## config.mk

```make
export PLATFORM = asap7
export DESIGN_NAME = uart_tx
export DESIGN_NICKNAME = d
export VERILOG_FILES = /design/src/rtl/uart_tx.sv
export SDC_FILE = /design/constraint.sdc
export NUM_CORES = 1
export LEC_CHECK = 0
export BUFFER_PORTS_ARGS = -buffer_cell BUFx2_ASAP7_75t_R
export CORE_MARGIN = 1
export CORE_UTILIZATION = 48
export CORNER = TC
export DETAILED_ROUTE_END_ITERATION = 6
export PLACE_DENSITY = 0.73
export SYNTH_ARGS = -nofsm -noshare
export SYNTH_HDL_FRONTEND = slang
export SYNTH_SLANG_ARGS = --single-unit
export TNS_END_PERCENT = 1
```

## constraint.sdc

```tcl
# times in ps, capacitances in fF
create_clock -name CLK -period 210 [get_ports CLK]
set_input_delay 31.5 -clock CLK [delete_from_list [all_inputs] [get_ports CLK]]
set_output_delay 31.5 -clock CLK [all_outputs]
set_load 1 [all_outputs]
```

## src/rtl/uart_tx.sv

```systemverilog
// 8N1/8E1/8O1 UART transmitter, one bit per CLK period, registered TX_OUT.
// Optional one-entry hold buffer for back-to-back frames: define UART_TX_HOLD_BUF_EN.
module uart_tx (
  input  logic       CLK,
  input  logic       RST,
  input  logic [7:0] P_DATA,
  input  logic       Data_Valid,
  input  logic       PAR_EN,
  input  logic       PAR_TYP,
  output logic       TX_OUT,
  output logic       busy,
  output logic       ready
);

  typedef enum logic [2:0] {
    IDLE   = 3'd0,
    START  = 3'd1,
    DATA   = 3'd2,
    PARITY = 3'd3,
    STOP   = 3'd4
  } state_t;

  state_t     state;
  logic [7:0] data_q;
  logic       par_en_q;
  logic       par_bit_q;
  logic [2:0] bit_cnt;

  logic       accept;
  logic       in_par_bit;
  logic       start_frame;
  logic [7:0] src_data;
  logic       src_par_en;
  logic       src_par_bit;

  assign in_par_bit = (^P_DATA) ^ PAR_TYP;
  assign accept     = Data_Valid & ready;

`ifdef UART_TX_HOLD_BUF_EN
  logic [7:0] hold_data;
  logic       hold_par_en;
  logic       hold_par_bit;
  logic       hold_full;
  logic       load_new;
  logic       load_hold;
  logic       fill_hold;

  assign ready = ~hold_full;

  // A new request goes straight to the shifter when the line is free (IDLE,
  // or STOP with nothing queued); otherwise it is parked in the buffer.
  assign load_hold   = (state == STOP) && hold_full;
  assign load_new    = accept && ((state == IDLE) || ((state == STOP) && !hold_full));
  assign fill_hold   = accept && !load_new;
  assign start_frame = load_new | load_hold;
  assign src_data    = load_hold ? hold_data    : P_DATA;
  assign src_par_en  = load_hold ? hold_par_en  : PAR_EN;
  assign src_par_bit = load_hold ? hold_par_bit : in_par_bit;

  // NOTE: the buffer payload is reset as well, so a cleared buffer never
  // carries stale data even though hold_full alone would gate its use.
  always_ff @(posedge CLK or negedge RST) begin
    if (!RST) begin
      hold_full    <= 1'b0;
      hold_data    <= '0;
      hold_par_en  <= 1'b0;
      hold_par_bit <= 1'b0;
    end else begin
      if (load_hold) begin
        hold_full <= fill_hold;
      end else if (fill_hold) begin
        hold_full <= 1'b1;
      end
      if (fill_hold) begin
        hold_data    <= P_DATA;
        hold_par_en  <= PAR_EN;
        hold_par_bit <= in_par_bit;
      end
    end
  end
`else
  assign ready       = ~busy;
  assign start_frame = accept;
  assign src_data    = P_DATA;
  assign src_par_en  = PAR_EN;
  assign src_par_bit = in_par_bit;
`endif

  // NOTE: all state and outputs update with non-blocking assignments so every
  // branch reads the pre-edge values of state, bit_cnt and data_q.
  always_ff @(posedge CLK or negedge RST) begin
    if (!RST) begin
      state     <= IDLE;
      TX_OUT    <= 1'b1;
      busy      <= 1'b0;
      data_q    <= '0;
      par_en_q  <= 1'b0;
      par_bit_q <= 1'b0;
      bit_cnt   <= '0;
    end else begin
      case (state)
        IDLE, STOP: begin
          if (start_frame) begin
            state     <= START;
            TX_OUT    <= 1'b0;
            busy      <= 1'b1;
            data_q    <= src_data;
            par_en_q  <= src_par_en;
            par_bit_q <= src_par_bit;
          end else begin
            state  <= IDLE;
            TX_OUT <= 1'b1;
            busy   <= 1'b0;
          end
        end
        START: begin
          state   <= DATA;
          TX_OUT  <= data_q[0];
          bit_cnt <= '0;
        end
        DATA: begin
          if (bit_cnt == 3'd7) begin
            bit_cnt <= '0;
            state   <= par_en_q ? PARITY : STOP;
            TX_OUT  <= par_en_q ? par_bit_q : 1'b1;
          end else begin
            bit_cnt <= bit_cnt + 3'd1;
            TX_OUT  <= data_q[bit_cnt + 3'd1];
          end
        end
        PARITY: begin
          state  <= STOP;
          TX_OUT <= 1'b1;
        end
        default: begin
          state   <= IDLE;
          TX_OUT  <= 1'b1;
          busy    <= 1'b0;
          bit_cnt <= '0;
        end
      endcase
    end
  end

endmodule

```

Word-level counts from Yosys, hierarchy flattened
Index checks and enable logic that the tools add are counted.

Bits in registers: 18. Input port bits: 13. Latch bits: 0. Memories kept: 0. Bits in read-only memories: 0. Bits in writable memories: 0. Logic and storage cells: 38.

Magnitude comparators: 1. Equal/unequal tests: 6. $mul: 0. Divide/modulo/power cells: 0. Multiplexer cells: 14. Bitwise logic cells: 3. Reductions and logical operators: 6. Shift-type cells: 0. Add/sub/neg operators: 1.

Operators by type and width (number): $pmux W3 S4 (1); $mux W3 (3); $reduce_xor A8 Y1 (1); $eq A3 B2 Y1 const B (2); $eq A3 B3 Y1 const B (2); $mux W1 (6); $pmux W3 S2 (1); $reduce_or A3 Y1 (2); $lt A3 B4 Y1 const B (1); $add A3 B1 Y3 const B (1); $bmux W1 S3 (1); $eq A3 B1 Y1 const B (1); $logic_not A3 Y1 (1); $pmux W1 S3 (1); $ne A2 B2 Y1 const B (1); $pmux W1 S2 (1); $reduce_and A2 Y1 (1); $reduce_or A2 Y1 (1); $and A1 B1 Y1 (1); $not A1 Y1 (1); $xor A1 B1 Y1 (1).

Logic depth before layout (Yosys ltp)
Gate-level depths: netlist of the first run.

Depth after elaboration: 5. Depth in mapped cells: 5.

Worst setup path before layout of the first run
No wires, ideal clock.

Path type: register to register. Start point: register state[1]. End point: register TX_OUT. Setup time: 20.5 ps. Arrival time: 195.5 ps. Clock period less this slack: 215.9 ps. Path buffers: 0. Slack: -5.9 ps. Data required time: 189.5 ps. Cell stages (with the launch flop): 6. Cells stage by stage: DFFASRHQNx1 INVx1 AND3x1 NAND2x1 AOI21x1 AO221x2.

Word-level cells in the longest chain between the ends: 3. Elaborated cells between the ends (all ways): 6. Those cells by class: eq/ne (3); mux (1); reduce/logical (2).

RTL lines: from (decl) (line 23) `state_t state;`; from (signal assigned) (line 124) `state <= par_en_q ? PARITY : STOP;`; $eq A3 B3 Y1 or $logic_not A3 Y1 (tied branches) (line 101) `case (state)`; $reduce_or A2 Y1 (line 101); $pmux W1 S3 (*) (line 101); to (signal assigned) (line 118) `TX_OUT <= data_q[0];`; to (signal assigned) (line 125) `TX_OUT <= par_en_q ? par_bit_q : 1'b1;`; to (signal assigned) (line 128) `TX_OUT <= data_q[bit_cnt + 3'd1];`; to (decl) (line 10) `output logic TX_OUT,`.

Every way passes the cells marked *; elsewhere a longest branch is shown, timed or not. A chain may end at the register's enable or synchronous reset.

Worst setup path after layout of the first run
Start point: register bit_cnt[1]. End point: register TX_OUT.

Word-level cells in the longest chain between the ends: 5. Elaborated cells between the ends (all ways): 6. Those cells by class: add/sub (1); eq/ne (1); mux (4).

RTL lines: from (decl) (line 27) `logic [2:0] bit_cnt;`; from (signal assigned) (line 127) `bit_cnt <= bit_cnt + 3'd1;`; $add A3 B1 Y3 (line 128); $bmux W1 S3 (line 128); $mux W1 (implied by the code) (line 128); $mux W1 (*) (line 122) `if (bit_cnt == 3'd7) begin`; $pmux W1 S3 (*) (line 101).

Every way passes the cells marked *; elsewhere a longest branch is shown, timed or not. The select of a mux whose other input is x is not followed.

==> results of run 1 <==
-- critical path: stages (launching register included) --
cell and delay (ps):
DFFASRHQNx1 75, INVx2 23, NOR2x1 18, AO32x1 36, AO21x1 20, AO221x2 35
-- repair_timing --
| action | 4_1_cts | 5_1_grt |
|---|---|---|
| endpoints found under the setup margin | 1 | 3 |
| hold buffers | 1 | 2 |
| setup buffers | 1 | 2 |
| pin swaps | 3 | 3 |
| endpoints found under the hold margin | 17 | 2 |
| gates resized for setup | 0 | 1 |
-- where the power goes --
group          switching [mW]  internal, mW
clock                  0.0323        0.0307
combinational           0.144         0.182
sequential             0.0388         0.167
-- sequential cells by signal, indices dropped and copies added, names as in the netlist --
name,cells
data_q,8
bit_cnt,3
state,3
TX_OUT,1
busy,1
par_bit_q,1
par_en_q,1
-- layout make-up --
cell class                 instances  area [µm²]  share of cell area [%]
multi-input combinational         68        7.25                    37.0
sequential                        18        6.82                    34.8
timing repair buffer              33        2.71                    13.8
tap                               40        1.17                    5.95
tie                               18       0.787                    4.02
inverter                          10       0.467                    2.38
clock buffer                       4       0.394                    2.01
-- worst paths after layout --
path / startpoint / to / cells past startpoint
setup / recovery: bit_cnt[1]$_DFFE_PN0N_ / TX_OUT$_DFF_PN1_ / 5
max in group asynchronous: RST / TX_OUT$_DFF_PN1_ / 2
min in group asynchronous: RST / data_q[3]$_DFFE_PN0P_ / 2
hold / removal: P_DATA[7] / data_q[7]$_DFFE_PN0P_ / 2
setup reg to reg: bit_cnt[1]$_DFFE_PN0N_ / TX_OUT$_DFF_PN1_ / 5
hold reg to reg: data_q[4]$_DFFE_PN0P_ / data_q[4]$_DFFE_PN0P_ / 2
-- kinds of logic (layout without fill, tap and decap cells) --
family,Yosys count,after routing,share of synthesized area [%]
and+or+nand+nor,30,30,17.7
AOI/OAI and AO/OA,29,29,20.5
DFF,18,18,45.2
buffers and inverters,16,47,6.47
xor gates and xnor gates,9,9,9.86
other,1,18,0.290
-- layer usage --
layer,wire length [µm],global-route usage [%]
M4,18,2.28
M3,129,12.0
M6,0,0
M5,7,2.26
M7,0,0
M2,92,11.4
-- cell usage in the layout, fill, tap and decap left out, drive strengths merged, types with 3 or more instances in the layout --
cell type and count:
OA21 4, BUF 37, DFFASRHQN 18, AO21 15
AND2 3, INV 10, NAND2 7, OR2 3
XNOR2 7, TIEHI 18, NOR2 11
-- metrics by stage --
step / setup slack [ps] / TNS [ps] / total power, mW / cell area, µm²
after global routing: -7.23 / -13.8 / 0.618 / 19.6
after CTS: -1.73 / -1.73 / 0.588 / 19.2
after detailed placement: 2.53 / 0 / 0.522 / 18.7
after floorplan: 1.94 / 0 / 0.457 / 15.8
final: -1.84 / -1.84 / 0.594 / 19.6
after global placement: 7.07 / 0 / 0.519 / 18.7
==> impl_metrics.json, run 1 <==
{
  "status": "finished with violations",
  "violations": "setup timing",
  "vias_per_cell": 5.25,
  "clk_path_buf_depth": 2,
  "fp.dieW_um": 7.61,
  "critPathKind": "flop to flop",
  "routabilityCongestion": 0.468,
  "start_kind": "flop",
  "drt_iter0_drc": 11,
  "num_vias": 1003,
  "dp_hpwl_um": 187,
  "cts_buffers": 3,
  "grt_overflow": 0,
  "drt_wl_total_um": 246,
  "grt_max_degree": 22,
  "start_util_pct": 50.2,
  "synth_seq_cells": 18,
  "core_um2": 30.0,
  "p_leak_nw": 12.8,
  "yosys_warnings": 1,
  "crit_required_ps": 252,
  "ant_nets": 0,
  "power_density_nw_per_um2": 30300,
  "setup_violations": 1,
  "min_path_type": "input port to flop",
  "cts_root_buf": "BUFx2",
  "drv_cap": 0,
  "vdd_ir_drop_max_uv": 16500,
  "reg2reg_slack_ps": -2,
  "holdWs_ps": 2.77,
  "yosysUniqueCellTypes": 28,
  "min_period_over_period_pct": 101,
  "fin_util_pct": 65.2,
  "synth_common_cells": "18 x DFFASRHQNx1, 14 x AO21x1, 11 x NOR2x1, 9 x INVx1, 7 x NAND2x1",
  "yosysTopAreaCellShare_pct": 45.2,
  "dieArea_um2": 57.9,
  "critPathMaxFanout": 5,
  "antenna_cells": 0,
  "grt_pass1_wl_um": 421,
  "finClkSkew_ps": 4.16,
  "cts.sinks": 18,
  "rows": 20,
  "die_h_um": 7.61,
  "synthCells": 103,
  "min_period_ps": 212,
  "cts_tree": "built",
  "drive_gt1_share_pct": 39.1,
  "numPortBuffers": 15,
  "fmax_mhz": 4720,
  "yosysTopAreaCell": "DFFASRHQNx1",
  "fillers": 181,
  "synth_area_um2": 15.1,
  "syn_avg_cell_area_um2": 0.147,
  "ys.flop_type": "DFFASRHQNx1",
  "slew_headroom_pct": 74.4,
  "drc": 0,
  "cts.clk_slew.worst_paths_ps": 33,
  "synth_most_common_cell": "DFFASRHQNx1",
  "synth.yosys.seq_area_share_pct": 45.2,
  "final_nets": 165,
  "grt_usage_pct": 5.70,
  "async_reset_ff_share_pct": 100,
  "io_pins": 16,
  "worstSkewPairLatency_ps": 46,
  "routedWlPerCell_um": 1.29,
  "area_delta_synth_final_pct": 29.9,
  "fin_ws_ps": -1.84,
  "worstMarginPinSlew_ps": 82.0,
  "arrival_ps": 254,
  "rsz0062_at_grt": "yes",
  "dr.pass1.iters": 2,
  "stdcell_count": 191,
  "grt_pass1_vias": 1004,
  "crit_path_end_kind": "flop",
  "slew_violations": 0,
  "htree_levels": 1,
  "numPlacedInstances": 181,
  "hold_viol": 0,
  "yosys-top-cells-area": "DFFASRHQNx1 45%, AO21x1 8.1%, NOR2x1 6.4%, XNOR2x2 4.3%, NAND2x1 4.1%"
}
Note: power is estimated with default switching activity, not from simulation.
==> run 2, diff against run 1 <==
--- a/config.mk
+++ b/config.mk
@@ -11,6 +11,7 @@
 export CORNER = TC
 export DETAILED_ROUTE_END_ITERATION = 6
 export PLACE_DENSITY = 0.73
+export SETUP_SLACK_MARGIN = 2.0
 export SYNTH_ARGS = -nofsm -noshare
 export SYNTH_HDL_FRONTEND = slang
 export SYNTH_SLANG_ARGS = --single-unit
==> impl_metrics.json, run 2 (synthesized netlist as in run 1, its figures left out) <==
{
  "slew_violations": 0,
  "min_path_type": "input port to flop",
  "drive_gt1_share_pct": 38.7,
  "ant_nets": 0,
  "drt_iter0_drc": 11,
  "finClkSkew_ps": 3.58,
  "area_delta_synth_final_pct": 29.2,
  "cts_tree": "built",
  "layout_common_cells": "20 x BUFx2, 18 x DFFASRHQNx1, 18 x TIEHIx1",
  "m4WireLength_um": 18,
  "cts_root_buf": "BUFx2",
  "rows": 20,
  "start_util_pct": 50.2,
  "drv_cap": 0,
  "dp_hpwl_um": 191,
  "crit_required_ps": 252,
  "arrival_ps": 250,
  "min_period_over_period_pct": 99.2,
  "vdd_ir_drop_max_uv": 16000,
  "critPathMaxFanout": 4,
  "wl_m3_um": 124,
  "hold_viol": 0,
  "dr.pass1.iters": 2,
  "slew_headroom_pct": 74.0,
  "finalInstanceArea_um2": 19.5,
  "cts.sinks": 18,
  "final_nets": 164,
  "start_kind": "flop",
  "cts_buffers": 3,
  "fmax_mhz": 4800,
  "power_density_nw_per_um2": 30400,
  "largest_reg_flops": 8,
  "m2_length_um": 94,
  "routabilityCongestion": 0.470,
  "power_mw": 0.592,
  "dieArea_um2": 57.9,
  "critPathTopFamily": "flip-flops",
  "grt_pass1_wl_um": 428,
  "rsz0062_at_grt": "yes",
  "drt_wl_total_um": 244,
  "cpMaxStageDelayCell": "DFFASRHQNx1",
  "numPortBuffers": 15,
  "critPathKind": "flop to flop",
  "antenna_cells": 0,
  "placed_area_um2": 18.7,
  "grt_pass1_vias": 1025,
  "htree_levels": 1,
  "crit_path_end_kind": "flop",
  "min_period_ps": 208,
  "p_leak_nw": 12.7,
  "worstSkewPairLatency_ps": 45,
  "crit_chain": "BUFx3 -> OR3x1 -> NAND2x1 -> AOI21x1 -> AO221x2",
  "num_vias": 1024,
  "fp.dieW_um": 7.61,
  "grt_overflow": 0,
  "clk_path_buf_depth": 2,
  "core_um2": 30.0,
  "vias_per_cell": 5.39,
  "layout_commonest_cell": "BUFx2",
  "critical-path-max-stage-delay_ps": 74,
  "die_h_um": 7.61,
  "cts.clk_slew.worst_paths_ps": 31,
  "status": "finished, final reports clean",
  "cp_num_buf_inv": 1,
  "grt_max_degree": 22,
  "io_pins": 16,
  "regMostFlops": "data_q",
  "routedWlPerCell_um": 1.28,
  "cts_resized": 0,
  "worstMarginPinSlew_ps": 83.1,
  "setup_violations": 0,
  "grt_usage_pct": 5.66,
  "reg_top3": "data_q: 8 flops, bit_cnt: 3 flops, state: 3 flops",
  "drc": 0
}
run 2: cell types whose count changed in the layout (fill, tap and decap cells not counted):
| cell | change |
|---|---|
| BUFx3 | +1 |
| BUFx4f | -1 |
| BUFx2 | -1 |
run 2: power breakdown:
| group | leakage [nW] | internal, mW | switching [mW] |
|---|---|---|---|
| Sequential | 3.05 | 0.167 | 0.0394 |
| Combinational | 9.19 | 0.181 | 0.143 |
| Clock | 0.443 | 0.0307 | 0.0313 |
run 2: timing repair:
action | in CTS | in global routing
endpoints found under the hold margin | 18 | 0
endpoints found under the setup margin | 1 | 4
hold buffers | 2 | 0
setup buffers | 1 | 2
pin swaps | 3 | 2
run 2: final timing paths:
kind                       depth (start not counted)  slack [ps]                    from                    end
min                                                2           4               P_DATA[2]  data_q[2]$_DFFE_PN0P_
max in group asynchronous                          2         159                     RST       TX_OUT$_DFF_PN1_
max                                                5           2  bit_cnt[1]$_DFFE_PN0N_       TX_OUT$_DFF_PN1_
max reg2reg                                        5           2  bit_cnt[1]$_DFFE_PN0N_       TX_OUT$_DFF_PN1_
min reg2reg                                        2          73   data_q[4]$_DFFE_PN0P_  data_q[4]$_DFFE_PN0P_
min in group asynchronous                          2           4                     RST  data_q[4]$_DFFE_PN0P_
run 2: metrics by stage:
| stage | hold WS, ps | util (%) | cells | setup TNS [ps] | setup slack [ps] |
|---|---|---|---|---|---|
| 2_1_floorplan | 4.83 | - | 120 | 0 | 1.94 |
| 3_3_place_gp | 45.1 | 62.2 | 181 | 0 | 6.85 |
| 3_5_place_dp | 45.3 | 62.2 | 181 | 0 | 4.18 |
| 4_1_cts | 2.58 | 64.3 | 188 | 0 | 0.612 |
| 5_1_grt | 1.03 | 64.9 | 190 | -4.57 | -3.64 |
| 6_report | 4.09 | 64.9 | 190 | 0 | 1.66 |
run 2: layer usage:
layer	up-vias	track usage, %	share of wire (%)
M7	-	0	0
M6	0	0	0
M5	0	2.26	2.9
M4	12	2.00	7.4
M3	48	11.6	51
M2	554	12.0	39
M1	410	-	-
run 2: final cells by class:
type	instances	area, µm²
fill	174	10.5
timing repair buffer	32	2.61
inverter	10	0.467
clock buffer	4	0.394
multi-input combinational	68	7.25
tie	18	0.787
tap	40	1.17
sequential	18	6.82
==> run 3, diff against run 2 <==
--- a/config.mk
+++ b/config.mk
@@ -5,7 +5,7 @@
 export SDC_FILE = /design/constraint.sdc
 export NUM_CORES = 1
 export LEC_CHECK = 0
-export BUFFER_PORTS_ARGS = -buffer_cell BUFx2_ASAP7_75t_R
+export BUFFER_PORTS_ARGS = -buffer_cell BUFx4_ASAP7_75t_R
 export CORE_MARGIN = 1
 export CORE_UTILIZATION = 48
 export CORNER = TC
==> impl_metrics.json, run 3 (synthesized netlist as in run 1, its figures left out) <==
{
  "area_delta_synth_final_pct": 32.9,
  "drv_cap": 0,
  "grt_max_degree": 22,
  "finClkSkew_ps": 3.84,
  "drt_wl_total_um": 251,
  "status": "finished with violations",
  "vdd_ir_drop_max_uv": 16200,
  "layout_common_cells": "18 x DFFASRHQNx1, 18 x TIEHIx1, 15 x BUFx4, 15 x BUFx3, 14 x AO21x1",
  "start_util_pct": 50.2,
  "rr_worst_depth": 5,
  "crit_required_ps": 239,
  "regMostFlops": "data_q",
  "vias_per_cell": 5.33,
  "worstSkewPairLatency_ps": 46,
  "rows": 20,
  "cpMaxStageDelayCell": "DFFASRHQNx1",
  "routedWlPerCell_um": 1.32,
  "cts_tree": "built",
  "rsz0062_at_grt": "yes",
  "violations": "setup timing",
  "ant_nets": 0,
  "power_density_nw_per_um2": 30200,
  "numPlacedInstances": 180,
  "dieArea_um2": 57.9,
  "hold_viol": 0,
  "slew_violations": 0,
  "dp_hpwl_um": 196,
  "fp.dieW_um": 7.61,
  "min_period_ps": 210,
  "cts_root_buf": "BUFx2",
  "critical-path-max-stage-delay_ps": 75,
  "drc": 0,
  "cts.sinks": 18,
  "arrival_ps": 239,
  "grt_pass1_wl_um": 430,
  "cts.clk_slew.worst_paths_ps": 32,
  "clk_path_buf_depth": 2,
  "crit_chain": "INVx2 -> AND3x1 -> NAND2x1 -> AOI21x1 -> AO221x2",
  "min_period_over_period_pct": 100,
  "routabilityCongestion": 0.466,
  "setup_violations": 1,
  "cts_buffers": 3,
  "drt_iter0_drc": 16,
  "grt_pass1_vias": 1048,
  "drive_gt1_share_pct": 38.7,
  "grt_overflow": 0,
  "power_mw": 0.606,
  "antenna_cells": 0,
  "htree_levels": 1,
  "num_vias": 1013,
  "min_path_type": "input port to asynchronous set/reset pin",
  "worstMarginPinSlew_ps": 60.3,
  "p_leak_nw": 13.9,
  "grt_usage_pct": 5.82,
  "io_pins": 16,
  "numPortBuffers": 15,
  "largest_reg_flops": 8,
  "stdcell_count": 190,
  "final_nets": 164,
  "dpl_worst_slack_ps": 0.102,
  "core_um2": 30.0,
  "critPathKind": "flop to flop",
  "start_kind": "flop",
  "fmax_mhz": 4760,
  "fin_ws_ps": -0.0782,
  "dr.pass1.iters": 4,
  "slew_headroom_pct": 81.2,
  "critPathMaxFanout": 4,
  "reg_top3": "data_q: 8 flops, bit_cnt: 3 flops, state: 3 flops",
  "holdWs_ps": 0.375,
  "fin_util_pct": 66.8,
  "crit_path_end_kind": "flop",
  "die_h_um": 7.61
}
==> run 3: repair_timing <==
action	in CTS	in global routing
setup endpoints to repair	1	6
pin swaps	3	4
resized for setup	0	1
cloned	0	0
endpoints found under the hold margin	18	0
setup buffers	5	0
hold buffers	1	0
==> run 3: worst paths after layout <==
| path | from | endpoint | slack [ps] |
|---|---|---|---|
| min in group CLK | PAR_EN | par_en_q$_DFFE_PN0P_ | 9 |
| max in group asynchronous | RST | TX_OUT$_DFF_PN1_ | 175 |
| hold reg to reg | data_q[4]$_DFFE_PN0P_ | data_q[4]$_DFFE_PN0P_ | 73 |
| hold / removal | RST | bit_cnt[0]$_DFFE_PN0N_ | 0.4 |
| setup reg to reg | state[1]$_DFFE_PN0P_ | TX_OUT$_DFF_PN1_ | -0.08 |
| setup / recovery | state[1]$_DFFE_PN0P_ | TX_OUT$_DFF_PN1_ | -0.08 |
==> run 3: power breakdown <==
group	switching, mW	total (mW)	internal, mW
Combinational	0.145	0.337	0.192
Clock	0.0321	0.0628	0.0307
Sequential	0.0395	0.207	0.167
Total	0.216	0.606	0.390
==> run 3: worst max-delay path: cells and delay by family, from the launching register on <==
kind / cells / cell delay, ps
buffers and inverters: 1 / 20
AO/OA/AOI/OAI: 2 / 45
AND/OR/NAND/NOR: 2 / 53
flip-flops: 1 / 75
==> run 3: cell type report <==
| type | count | area (µm²) |
|---|---|---|
| tie cells | 18 | 0.787 |
| fillers | 156 | 9.97 |
| well taps | 40 | 1.17 |
| clock buffers | 4 | 0.394 |
| inverters | 10 | 0.467 |
| multi-input cells | 68 | 7.25 |
| repair buffers | 32 | 3.18 |
| flip-flops and latches | 18 | 6.82 |
==> run 3: per-stage QoR <==
stage                     setup TNS [ps]  area, µm²
after global routing               -8.05       20.1
after global placement                 0       19.0
after CTS                              0       19.9
final                            -0.0782       20.1
after detailed placement               0       19.0
after floorplan                        0       15.8
==> run 3: layer usage <==
layer / GRT usage, % / up-vias / wire, µm
M4: 1.85 / 10 / 18
M2: 12.1 / 547 / 90
M5: 2.40 / 0 / 8
M7: 0 / - / 0
M6: 0 / 0 / 0
M1: - / 410 / -
M3: 12.2 / 46 / 133
